<file path="config.mk">
export PLATFORM = ihp-sg13g2
export DESIGN_NAME = uart_transmitter
export DESIGN_NICKNAME = d
export VERILOG_FILES = /design/src/rtl/uart_transmitter.sv
export SDC_FILE = /design/constraint.sdc
export NUM_CORES = 1
export LEC_CHECK = 0
export ABC_AREA = 1
export BUFFER_PORTS_ARGS = -buffer_cell sg13g2_buf_2
export CAP_MARGIN = 15
export CORE_MARGIN = 25
export CORE_UTILIZATION = 30
export CTS_BUF_LIST = sg13g2_buf_2
export DETAILED_ROUTE_END_ITERATION = 10
export PLACE_DENSITY = 0.48
export SYNTH_ARGS = -nofsm -noshare
export SYNTH_HDL_FRONTEND = slang
export SYNTH_SLANG_ARGS = --single-unit
</file>
<file path="constraint.sdc">
create_clock -name clk -period 2.7 [get_ports clk]
set_clock_uncertainty 0.2 [all_clocks]
set_input_delay 0.135 -clock clk [delete_from_list [all_inputs] [get_ports clk]]
set_output_delay 0.135 -clock clk [all_outputs]
set_load 0.05 [all_outputs]
</file>
<file path="src/rtl/uart_transmitter.sv">
// UART transmitter: start bit, 7/8 data bits LSB first, optional even parity,
// 1 or 2 stop bits, paced by a 16x tick divider selected per frame.
module uart_transmitter #(
   parameter int DIV_LO = 326,
   parameter int DIV_HI = 27
) (
   input  logic       clk,
   input  logic       rst,
   input  logic       tx_start,
   input  logic [7:0] data,
   input  logic       dnum,
   input  logic       snum,
   input  logic       par,
   input  logic       bd_rate,
   output logic       dout,
   output logic       tx_ready,
   output logic       tx_done
);

   typedef enum logic [2:0] {
      S_IDLE   = 3'd0,
      S_START  = 3'd1,
      S_DATA   = 3'd2,
      S_PARITY = 3'd3,
      S_STOP   = 3'd4
   } state_t;

   function automatic logic even_parity(input logic [7:0] bits);
      return ^bits;
   endfunction

   state_t      state_q, state_d;
   logic [15:0] div_cnt_q, div_cnt_d;
   logic [15:0] div_q, div_d;
   logic [3:0]  tick_cnt_q, tick_cnt_d;
   logic [2:0]  bit_idx_q, bit_idx_d;
   logic [7:0]  shreg_q, shreg_d;
   logic        par_bit_q, par_bit_d;
   logic        dnum_q, dnum_d;
   logic        snum_q, snum_d;
   logic        par_q, par_d;
   logic        dout_q, dout_d;
   logic        ready_q, ready_d;
   logic        done_q, done_d;
   logic        tick_s;
   logic        bit_end_s;
   logic [2:0]  last_idx_s;

   // Next-state, tick generation and registered-output computation
   always_comb begin
      state_d    = state_q;
      div_cnt_d  = div_cnt_q;
      div_d      = div_q;
      tick_cnt_d = tick_cnt_q;
      bit_idx_d  = bit_idx_q;
      shreg_d    = shreg_q;
      par_bit_d  = par_bit_q;
      dnum_d     = dnum_q;
      snum_d     = snum_q;
      par_d      = par_q;
      dout_d     = dout_q;
      ready_d    = ready_q;
      done_d     = 1'b0;
      tick_s     = (div_cnt_q == (div_q - 16'd1));
      bit_end_s  = tick_s && (tick_cnt_q == 4'd15);
      last_idx_s = dnum_q ? 3'd7 : 3'd6;

      // Divider only runs while a frame is in flight
      if (state_q == S_IDLE) begin
         div_cnt_d  = 16'd0;
         tick_cnt_d = 4'd0;
      end else if (tick_s) begin
         div_cnt_d  = 16'd0;
         tick_cnt_d = tick_cnt_q + 4'd1;
      end else begin
         div_cnt_d  = div_cnt_q + 16'd1;
      end

      case (state_q)
         S_IDLE: begin
            dout_d  = 1'b1;
            ready_d = 1'b1;
            if (tx_start && ready_q) begin
               state_d    = S_START;
               dout_d     = 1'b0;
               ready_d    = 1'b0;
               div_cnt_d  = 16'd0;
               tick_cnt_d = 4'd0;
               div_d      = bd_rate ? 16'(DIV_HI) : 16'(DIV_LO);
               shreg_d    = data;
               par_bit_d  = even_parity(dnum ? data : {1'b0, data[6:0]});
               dnum_d     = dnum;
               snum_d     = snum;
               par_d      = par;
            end else begin
               state_d = S_IDLE;
            end
         end
         S_START: begin
            if (bit_end_s) begin
               state_d   = S_DATA;
               dout_d    = shreg_q[0];
               shreg_d   = {1'b0, shreg_q[7:1]};
               bit_idx_d = 3'd0;
            end else begin
               state_d = S_START;
            end
         end
         S_DATA: begin
            if (bit_end_s) begin
               if (bit_idx_q == last_idx_s) begin
                  bit_idx_d = 3'd0;
                  if (par_q) begin
                     state_d = S_PARITY;
                     dout_d  = par_bit_q;
                  end else begin
                     state_d = S_STOP;
                     dout_d  = 1'b1;
                  end
               end else begin
                  bit_idx_d = bit_idx_q + 3'd1;
                  dout_d    = shreg_q[0];
                  shreg_d   = {1'b0, shreg_q[7:1]};
               end
            end else begin
               state_d = S_DATA;
            end
         end
         S_PARITY: begin
            if (bit_end_s) begin
               state_d   = S_STOP;
               dout_d    = 1'b1;
               bit_idx_d = 3'd0;
            end else begin
               state_d = S_PARITY;
            end
         end
         S_STOP: begin
            // bit_idx counts completed stop bits when two are requested
            if (bit_end_s) begin
               if (snum_q && (bit_idx_q == 3'd0)) begin
                  bit_idx_d = 3'd1;
               end else begin
                  state_d = S_IDLE;
                  dout_d  = 1'b1;
                  ready_d = 1'b1;
                  done_d  = 1'b1;
               end
            end else begin
               state_d = S_STOP;
            end
         end
         default: begin
            state_d = S_IDLE;
            dout_d  = 1'b1;
            ready_d = 1'b1;
         end
      endcase
   end

   // State and output registers with synchronous reset
   always_ff @(posedge clk) begin
      if (rst) begin
         state_q    <= S_IDLE;
         div_cnt_q  <= 16'd0;
         div_q      <= 16'd0;
         tick_cnt_q <= 4'd0;
         bit_idx_q  <= 3'd0;
         shreg_q    <= 8'd0;
         par_bit_q  <= 1'b0;
         dnum_q     <= 1'b0;
         snum_q     <= 1'b0;
         par_q      <= 1'b0;
         dout_q     <= 1'b1;
         ready_q    <= 1'b1;
         done_q     <= 1'b0;
      end else begin
         state_q    <= state_d;
         div_cnt_q  <= div_cnt_d;
         div_q      <= div_d;
         tick_cnt_q <= tick_cnt_d;
         bit_idx_q  <= bit_idx_d;
         shreg_q    <= shreg_d;
         par_bit_q  <= par_bit_d;
         dnum_q     <= dnum_d;
         snum_q     <= snum_d;
         par_q      <= par_d;
         dout_q     <= dout_d;
         ready_q    <= ready_d;
         done_q     <= done_d;
      end
   end

   assign dout     = dout_q;
   assign tx_ready = ready_q;
   assign tx_done  = done_q;

endmodule

</file>
# ---- After elaboration in Yosys (flattened, before gate mapping)
# Cells that the tools add are included.
# Widths: inputs -> output; s select.
dict set report word_totals {
  latchBits 0
  rom_bits 0
  n_memories 0
  output_inout_bits 3
  register_bits 57
  ram_bits 0
  inputBits 15
}
dict set report classes {
  mul 0
  div 0
  n_shift 0
  add_sub_neg 4
  reduce_logical 17
  bitwise 3
  eq_ne 18
  magnitude_cmp 0
  mux 42
}
# op n
set ops {}
lappend ops {{$mux 16} 4}
lappend ops {{$mux 8} 5}
lappend ops {{$mux 3} 11}
lappend ops {{$pmux 8 s3} 1}
lappend ops {{$add 16x1->16 const B} 1}
lappend ops {{$eq 16x16->1} 1}
lappend ops {{$mux 4} 4}
lappend ops {{$sub 16x1->16 const B} 1}
lappend ops {{$pmux 3 s5} 1}
lappend ops {{$reduce_and 5->1} 3}
lappend ops {{$ne 2x2->1 const B} 7}
lappend ops {{$mux 1} 11}
lappend ops {{$mux 9} 1}
lappend ops {{$pmux 3 s3} 1}
lappend ops {{$reduce_xor 8->1} 1}
lappend ops {{$eq 3x2->1 const B} 2}
lappend ops {{$logic_not 3->1} 2}
lappend ops {{$ne 3x3->1 const B} 2}
lappend ops {{$reduce_bool 3->1} 2}
lappend ops {{$reduce_or 3->1} 2}
lappend ops {{$pmux 1 s5} 1}
lappend ops {{$add 4x1->4 const B} 1}
lappend ops {{$eq 4x4->1 const B} 1}
lappend ops {{$ne 2x1->1 const B} 2}
lappend ops {{other kinds (11)} 16}

# ---- Longest topological paths before layout
# Gate-level depths: netlist of the first run.
dict set report depth {
  word_depth 6
  mapped_depth 15
}

# ---- Least setup slack after synthesis of the first run
# OpenSTA, ideal clock, no wires.
dict set report synth_timing {
  path_kind {reg2reg}
  from {register div_q[1]}
  to {register shreg_q[5]}
  setup_time_ns 0.121
  path_buffers 2
  arrival_ns 1.312
  required_ns 2.379
  path_stages_with_launch 15
  setup_slack_ns 1.068
  path_cell_list {dfrbpq_1 -> nor2_2 -> nor2_1 -> xnor2_1 -> nor2_1 -> nand2_2 -> nor3_2 -> nand3_1 -> buf_4 -> nand2_2 -> nand2_2 -> buf_4 -> nor2_2 -> a21oi_2 -> nor2_2}
}
dict set report synth_between {
  elab_chain_cells 5
  word_cells_on_any_way 6
  cone_classes {add/sub: 1; eq/ne: 3; reduce/logical: 2}
}
# item line
set synth_lines {}
lappend synth_lines {{from (decl)} 34} ;# logic [15:0] div_q, div_d;
lappend synth_lines {{from (signal assigned)} 180} ;# div_q <= div_d;
lappend synth_lines {{$sub 16x1->16 (*)} 64} ;# tick_s = (div_cnt_q == (div_q - 16'd1));
lappend synth_lines {{$eq 16x16->1 (*)} 64}
lappend synth_lines {{$logic_and 1x1->1 (*)} 65} ;# bit_end_s = tick_s && (tick_cnt_q == 4'd15);
lappend synth_lines {{$ne 2x2->1 (no line)} n/a}
lappend synth_lines {{$reduce_and 5->1 (no line) (*)} n/a}
lappend synth_lines {{to (signal assigned)} 183} ;# shreg_q <= shreg_d;
lappend synth_lines {{to (decl)} 37} ;# logic [7:0] shreg_q, shreg_d;
# Every way passes the cells marked *; elsewhere a longest branch is shown, timed or not.
# A chain may end at the register's enable or synchronous reset.

# ---- Worst setup path after layout of the first run
dict set report layout_timing {
  from {register div_q[1]}
  to {register shreg_q[4]}
}
# The elaborated chain is that of the path after synthesis.

==> metrics, run 1 <==
status=completed; die area=30500 sq um; Layout area overhead=17.4%; Die H=175 microns; Die Wd=175 microns; setup TNS=0 ns; Initial Util=31.1%; Hold Crit Depth=4; Final Max Tran Viols=0; slew margin rel.=86.0%; max-fanout violation count=0; register area share after synthesis=46.3%; clk sinks=44; PD cells=240 nW/um^2; RSZ-0062 raised after global routing=no; Final Net Count=445; vias post-DR=2245; drt initial violations=94; Cells after Synth=341; largest cells by area after synthesis=dfrbpq_1 46%, nor2_1 9.7%, nand2_1 7.3%; fin crit period=2.03 ns; Final Core Density=36.5%; share of cells above drive strength 1=10.9%; Crit path largest cell delay=0.25 ns; clk buf depth=2; Avg Synthesized Cell Area=13.7 sq um; WL per Instance=18.6 microns; global route overflow=0; Hold Path Origin=tx_start; clock root buffer=buf_2; Hold Path Class=primary input to register; fmax=492 MHz; vias in the first global route=2375; Max FO, Critical Path=8; first-pass GRT wire length=14000 microns; Tcrit/Tclk final=75.2%; area leader, netlist=dfrbpq_1; flop-to-flop setup slack=0.67 ns; Port Buffers=17; largest net degree at the start of global routing=9; CTS tree=built; Num CTS Buffers=9; critical path data required time=2.65 ns; Synth top area share=46.3%; slowest cell on the critical path=nand3_1; CP delay by family, top=simple AND/OR/NAND/NOR gates; Yosys reg bits=44; Hold Vio Cnt, Final=0; CP Buf/Inv Count=1; final-report setup violation count=0; hold endpoint=dnum_q; leak pwr=605 nW; H-tree depth=3; Pre-Repair DR Iteration Count=4; ant diodes=0; io pins=18; count of different cell masters after synthesis=25; maximum VDD drop=0.00229 V; post-route ant nets=0; Least-Margin Pin Slew=0.352 ns; Worst setup SP type=register; area of the core=15000 sq um; Worst-Skew Late Latency=0.27 ns; yosys warns=1; Detail Placement HPWL=6200 microns; Max-cap violations=0; Via density=5.20; FF-to-FF Start=div_q[1]; Tot GR Track Use=3.94%; antenna violations before repair=0; DRC errors left=0; clk slew on worst S/H paths=0.08 ns; CP Class=register to register; WL final=8040 microns; Final GP Congestion=0.468; Mapped Area=4660 sq um; FF-to-FF path depth=12; post-cts sizing count=0; total chip power=1.31 mW; crit-path cells=nor2_2 > nand2_1 > nand2_1 > nand3_1 > nor3_2 > nand3_1 > nand2_2 > nand2_2 > buf_1 > nor2_1 > a21oi_1 > nor2_1; Post-CTS Setup Inserts=0; # Taps=0; row count=32; CP Capture Type=register; worst hold slack=0.0550 ns; reg-to-reg endpoint=shreg_q[4]; Worst EP arrival=1.98 ns
==> state kept, by name (all words and copies together) (netlist names), 3 cells and up <==
register	flops
tick_cnt_q	4
shreg_q	8
bit_idx_q	3
state_q	3
div_cnt_q	16
div_q	3
==> worst max path at each step <==
stage,depth (start not counted),from,end
2_1_floorplan,14,div_q[1],shreg_q[5]
3_3_place_gp,13,div_q[1],shreg_q[4]
3_5_place_dp,12,div_q[1],shreg_q[4]
4_1_cts,13,div_q[1],shreg_q[4]
5_1_grt,13,div_q[1],shreg_q[2]
6_report,12,div_q[1],shreg_q[4]
==> layer usage <==
| layer | vias up | share of wire (%) | routed length (microns) | track usage (%) |
|---|---|---|---|---|
| Metal1 | 1268 | - | - | - |
| Metal2 | 954 | 53 | 4280 | 9.47 |
| Metal3 | 23 | 45 | 3640 | 6.61 |
| Metal4 | 0 | 1.4 | 115 | 0 |
| Metal5 | - | 0 | 0 | 0 |
==> synthesized netlist by cell type <==
cell type  count
nor4_1         5
nand4_1        3
nor2b_1        4
a21oi_1       23
nand2_1       47
and2_1         1
dfrbpq_1      44
inv_4          1
nor2_2         7
nand3_1       13
nor2_1        62
nor3_2         1
a21oi_2        3
nand2b_1       8
tiehi          1
buf_1          4
o21ai_1       24
nand2_2        6
nor3_1        25
a221oi_1       1
buf_4          2
xnor2_1       11
inv_1         40
nor2b_2        3
xor2_1         2
==> what timing repair did <==
action	in CTS	in global routing
setup endpoints to repair	0	0
hold buffers	14	0
hold endpoints to repair	20	0
==> worst register-to-register path: cells and delay by family (launching register included) <==
family	cells	stage delay (ns)
buf+inv	1	0.18
flops	1	0.24
compound gates	1	0.04
simple gates	10	1.25
==> per-stage QoR <==
stage | setup slack, ns | instances | area [sq um]
after floorplan | 1.07 | 384 | 4970
after global placement | 0.723 | 405 | 5140
after detailed placement | 0.687 | 405 | 5140
after CTS | 0.649 | 432 | 5470
after global routing | 0.405 | 432 | 5470
final | 0.668 | 432 | 5470
==> cells in the final DEF (no fill, tap or decap), drive strengths merged, types with 2 or more instances in the layout <==
master       netlist  layout
a21oi             26      26
nor3              26      26
dfrbpq            44      44
nor2              69      69
nand2b             8       8
buf                6      36
nand2             53      53
nand4              3       3
nor2b              7       7
dlygate4sd3        0      14
xnor2             11      11
nor4               5       5
nand3             13      13
xor2               2       2
tiehi              1      44
inv               41      45
o21ai             24      24
==> power by group <==
| part | switching [mW] | internal (mW) | total (mW) |
|---|---|---|---|
| logic | 0.0990 | 0.0683 | 0.167 |
| registers | 0.0137 | 0.910 | 0.924 |
| clock network | 0.148 | 0.0705 | 0.219 |
==> cell families after synthesis <==
group	share of synthesized area, %
buffers and inverters	6.15
and+or+nand+nor	33.0
AOI/OAI and AO/OA	10.4
other	0.156
xor gates and xnor gates	4.05
DFF	46.3
==> final cells by class <==
type	instances	area, sq um
Clock buffer	9	81.6
Multi-Input combinational cell	249	2210
Fill cell	1002	9510
Tie cell	44	319
Timing Repair Buffer	41	455
Inverter	41	229
Sequential cell	44	2160
Clock inverter	4	21.8
No activity file was read; power rests on OpenSTA's default activity.
==> run 2: changes to the inputs <==
==> constraint.sdc (replaced) <==
create_clock -name clk -period 2 [get_ports clk]
set_clock_uncertainty 0.2 [all_clocks]
set_input_delay 0.1 -clock clk [delete_from_list [all_inputs] [get_ports clk]]
set_output_delay 0.1 -clock clk [all_outputs]
set_load 0.05 [all_outputs]
==> metrics, run 2 (same netlist as run 1, synthesis figures left out) <==
status=completed; antenna violations before repair=0 (unchanged); slew margin rel.=86.4% (+0.42 points); Crit path largest cell delay=0.23 ns (-0.02 ns); area of the core=15000 sq um (unchanged); clock share of power=16.8% (about the same); io pins=18 (unchanged); Layout area overhead=18.7%; Post-CTS Setup Inserts=0 (unchanged); CP Capture Type=register; Reg with most FFs=div_cnt_q; Pre-Repair DR Iteration Count=4 (unchanged); Least-Margin Pin Slew=0.341 ns (-0.0106 ns); Final Net Count=449 (+0.90%); Tot GR Track Use=3.93% (-0.016 points); max FFs per register=16 (unchanged); clk sinks=44 (unchanged); critical path data required time=1.95 ns (-0.70 ns); Die H=175 microns (unchanged); Reg area=2160 sq um (+0.42%); global route overflow=0 (unchanged); crit-path cells=nor2_2 > xnor2_1 > nor2_1 > a21oi_2 > nand2_2 > nor3_2 > nand3_1 > buf_4 > nand2_2 > nand2_2 > buf_4 > nor2_1 > a21oi_1 > nor2_1; final-report setup violation count=0 (unchanged); setup TNS=0 ns (unchanged); fmax=554 MHz (+13%); first-pass GRT wire length=14000 microns (-0.11%); DRC errors left=0 (unchanged); H-tree depth=3 (unchanged); Comb pwr share=13.1% (+0.3 points); ant diodes=0 (unchanged); Detail Placement HPWL=6260 microns (+1.1%); Hold Vio Cnt, Final=0 (unchanged); clk slew on worst S/H paths=0.07 ns (about the same); WL final=8030 microns (about the same); FILL cells=1016 (+1.4%); drt initial violations=123 (+31%); CP Class=register to register; Net Switching=359 uW (+38%); internal power=1.42 mW (+35%); commonest non-fill, non-tap cell in the layout=nor2_1; post-route ant nets=0 (unchanged); Max-cap violations=0 (unchanged); Hold Path Class=primary input to register; clk buf depth=2 (unchanged); area taken by multi-input logic gates=2210 sq um (+0.16%); CTS tree=built; Max FO, Critical Path=8 (unchanged); fin crit period=1.80 ns (-0.227 ns); share of power burned in registers=70.1% (-0.4 points); max-fanout violation count=0 (unchanged); clock root buffer=buf_2; vias post-DR=2230 (-0.67%); Worst EP arrival=1.76 ns (-0.22 ns); Sw Ratio=20.2% (+0.25 points); Initial Util=31.1% (unchanged); Final Max Tran Viols=0 (unchanged); # Taps=0 (unchanged); Via density=5.11 (-1.6%); RSZ-0062 raised after global routing=no; largest net degree at the start of global routing=9 (unchanged); WL per Instance=18.4 microns (-1.0%); Tcrit/Tclk final=90.2% (+15 points); Worst setup SP type=register; Worst-Skew Late Latency=0.27 ns (about the same); most frequent cells in the layout=62 x nor2_1, 46 x nand2_1, 44 x inv_1, 44 x tiehi, 39 x dfrbpq_1; PD cells=322 nW/um^2 (+34%); row count=32 (unchanged); slowest cell on the critical path=dfrbpq_2; share of cells above drive strength 1=12.6% (+1.7 points); Final GP Congestion=0.466 (-0.34%); die area=30500 sq um (unchanged); leak pwr=600 nW (-0.76%); total chip power=1.78 mW (+36%); Num CTS Buffers=9 (unchanged); vias in the first global route=2428 (+2.2%); Port Buffers=17 (unchanged); Die Wd=175 microns (unchanged); Largest regs=div_cnt_q: 16 flops, shreg_q: 8 flops, tick_cnt_q: 4 flops; maximum VDD drop=0.00234 V (+2.3%)
run 2: cell types whose count changed in the layout (fill, tap and decap cells not counted), sizes merged:
cell  previous run  this run
buf             36        40
run 2: worst paths after layout:
kind,to,startpoint,cells past startpoint,slack [ns]
max,shreg_q[4],div_q[1],14,0.20
min,par_q,tx_start,5,0.04
max reg2reg,shreg_q[4],div_q[1],14,0.20
min reg2reg,shreg_q[7],shreg_q[7],2,0.11
run 2: what timing repair did:
| item | 4_1_cts | 5_1_grt |
|---|---|---|
| gates resized for setup | 0 | 7 |
| setup endpoints to repair | 0 | 5 |
| hold buffers | 14 | 0 |
| endpoints found under the hold margin | 19 | 0 |
run 2: worst max-delay path, delay by kind of cell, from the launching register on:
kind,cells,cell delay (ns)
AND/OR/NAND/NOR,9,0.72
XOR/XNOR,1,0.19
flip-flops,1,0.23
AO/OA/AOI/OAI,2,0.11
buffers and inverters,2,0.26
run 2: layer usage:
layer   wire length, microns  global-route usage (%)  up-vias
Metal5                     0                       0        -
Metal4                    43                       0        0
Metal3                  3760                    6.75       17
Metal2                  4230                    9.21      937
Metal1                     -                       -     1276
run 2: area by class of cell:
cell class / instances / area share [%]
Clock inverter: 4 / 0.394
Clock buffer: 9 / 1.48
Tie cell: 44 / 5.78
Sequential cell: 44 / 39.2
Multi-Input combinational cell: 249 / 40.0
Inverter: 41 / 4.14
Timing Repair Buffer: 45 / 9.03
run 2: power groups by stage:
stage | Combinational [mW] | Sequential [mW] | Clock (mW)
2_1_floorplan | 0.152 | 1.28 | 0
3_3_place_gp | 0.215 | 1.27 | 0
3_5_place_dp | 0.216 | 1.27 | 0
4_1_cts | 0.233 | 1.25 | 0.325
5_1_grt | 0.267 | 1.25 | 0.356
6_report | 0.233 | 1.25 | 0.300
run 2: through the flow:
stage               cell area [sq um]  utilization [%]  setup slack (ns)  hold slack (ns)  std cells
floorplan                        4970                -             0.368        -0.000467        384
global placement                 5180             34.6             0.193           0.0868        409
detailed placement               5180             34.6             0.161           0.0807        409
CTS                              5510             36.8             0.136           0.0239        436
global route                     5530             36.9            0.0166           0.0697        436
finish                           5530             36.9             0.195           0.0380        436
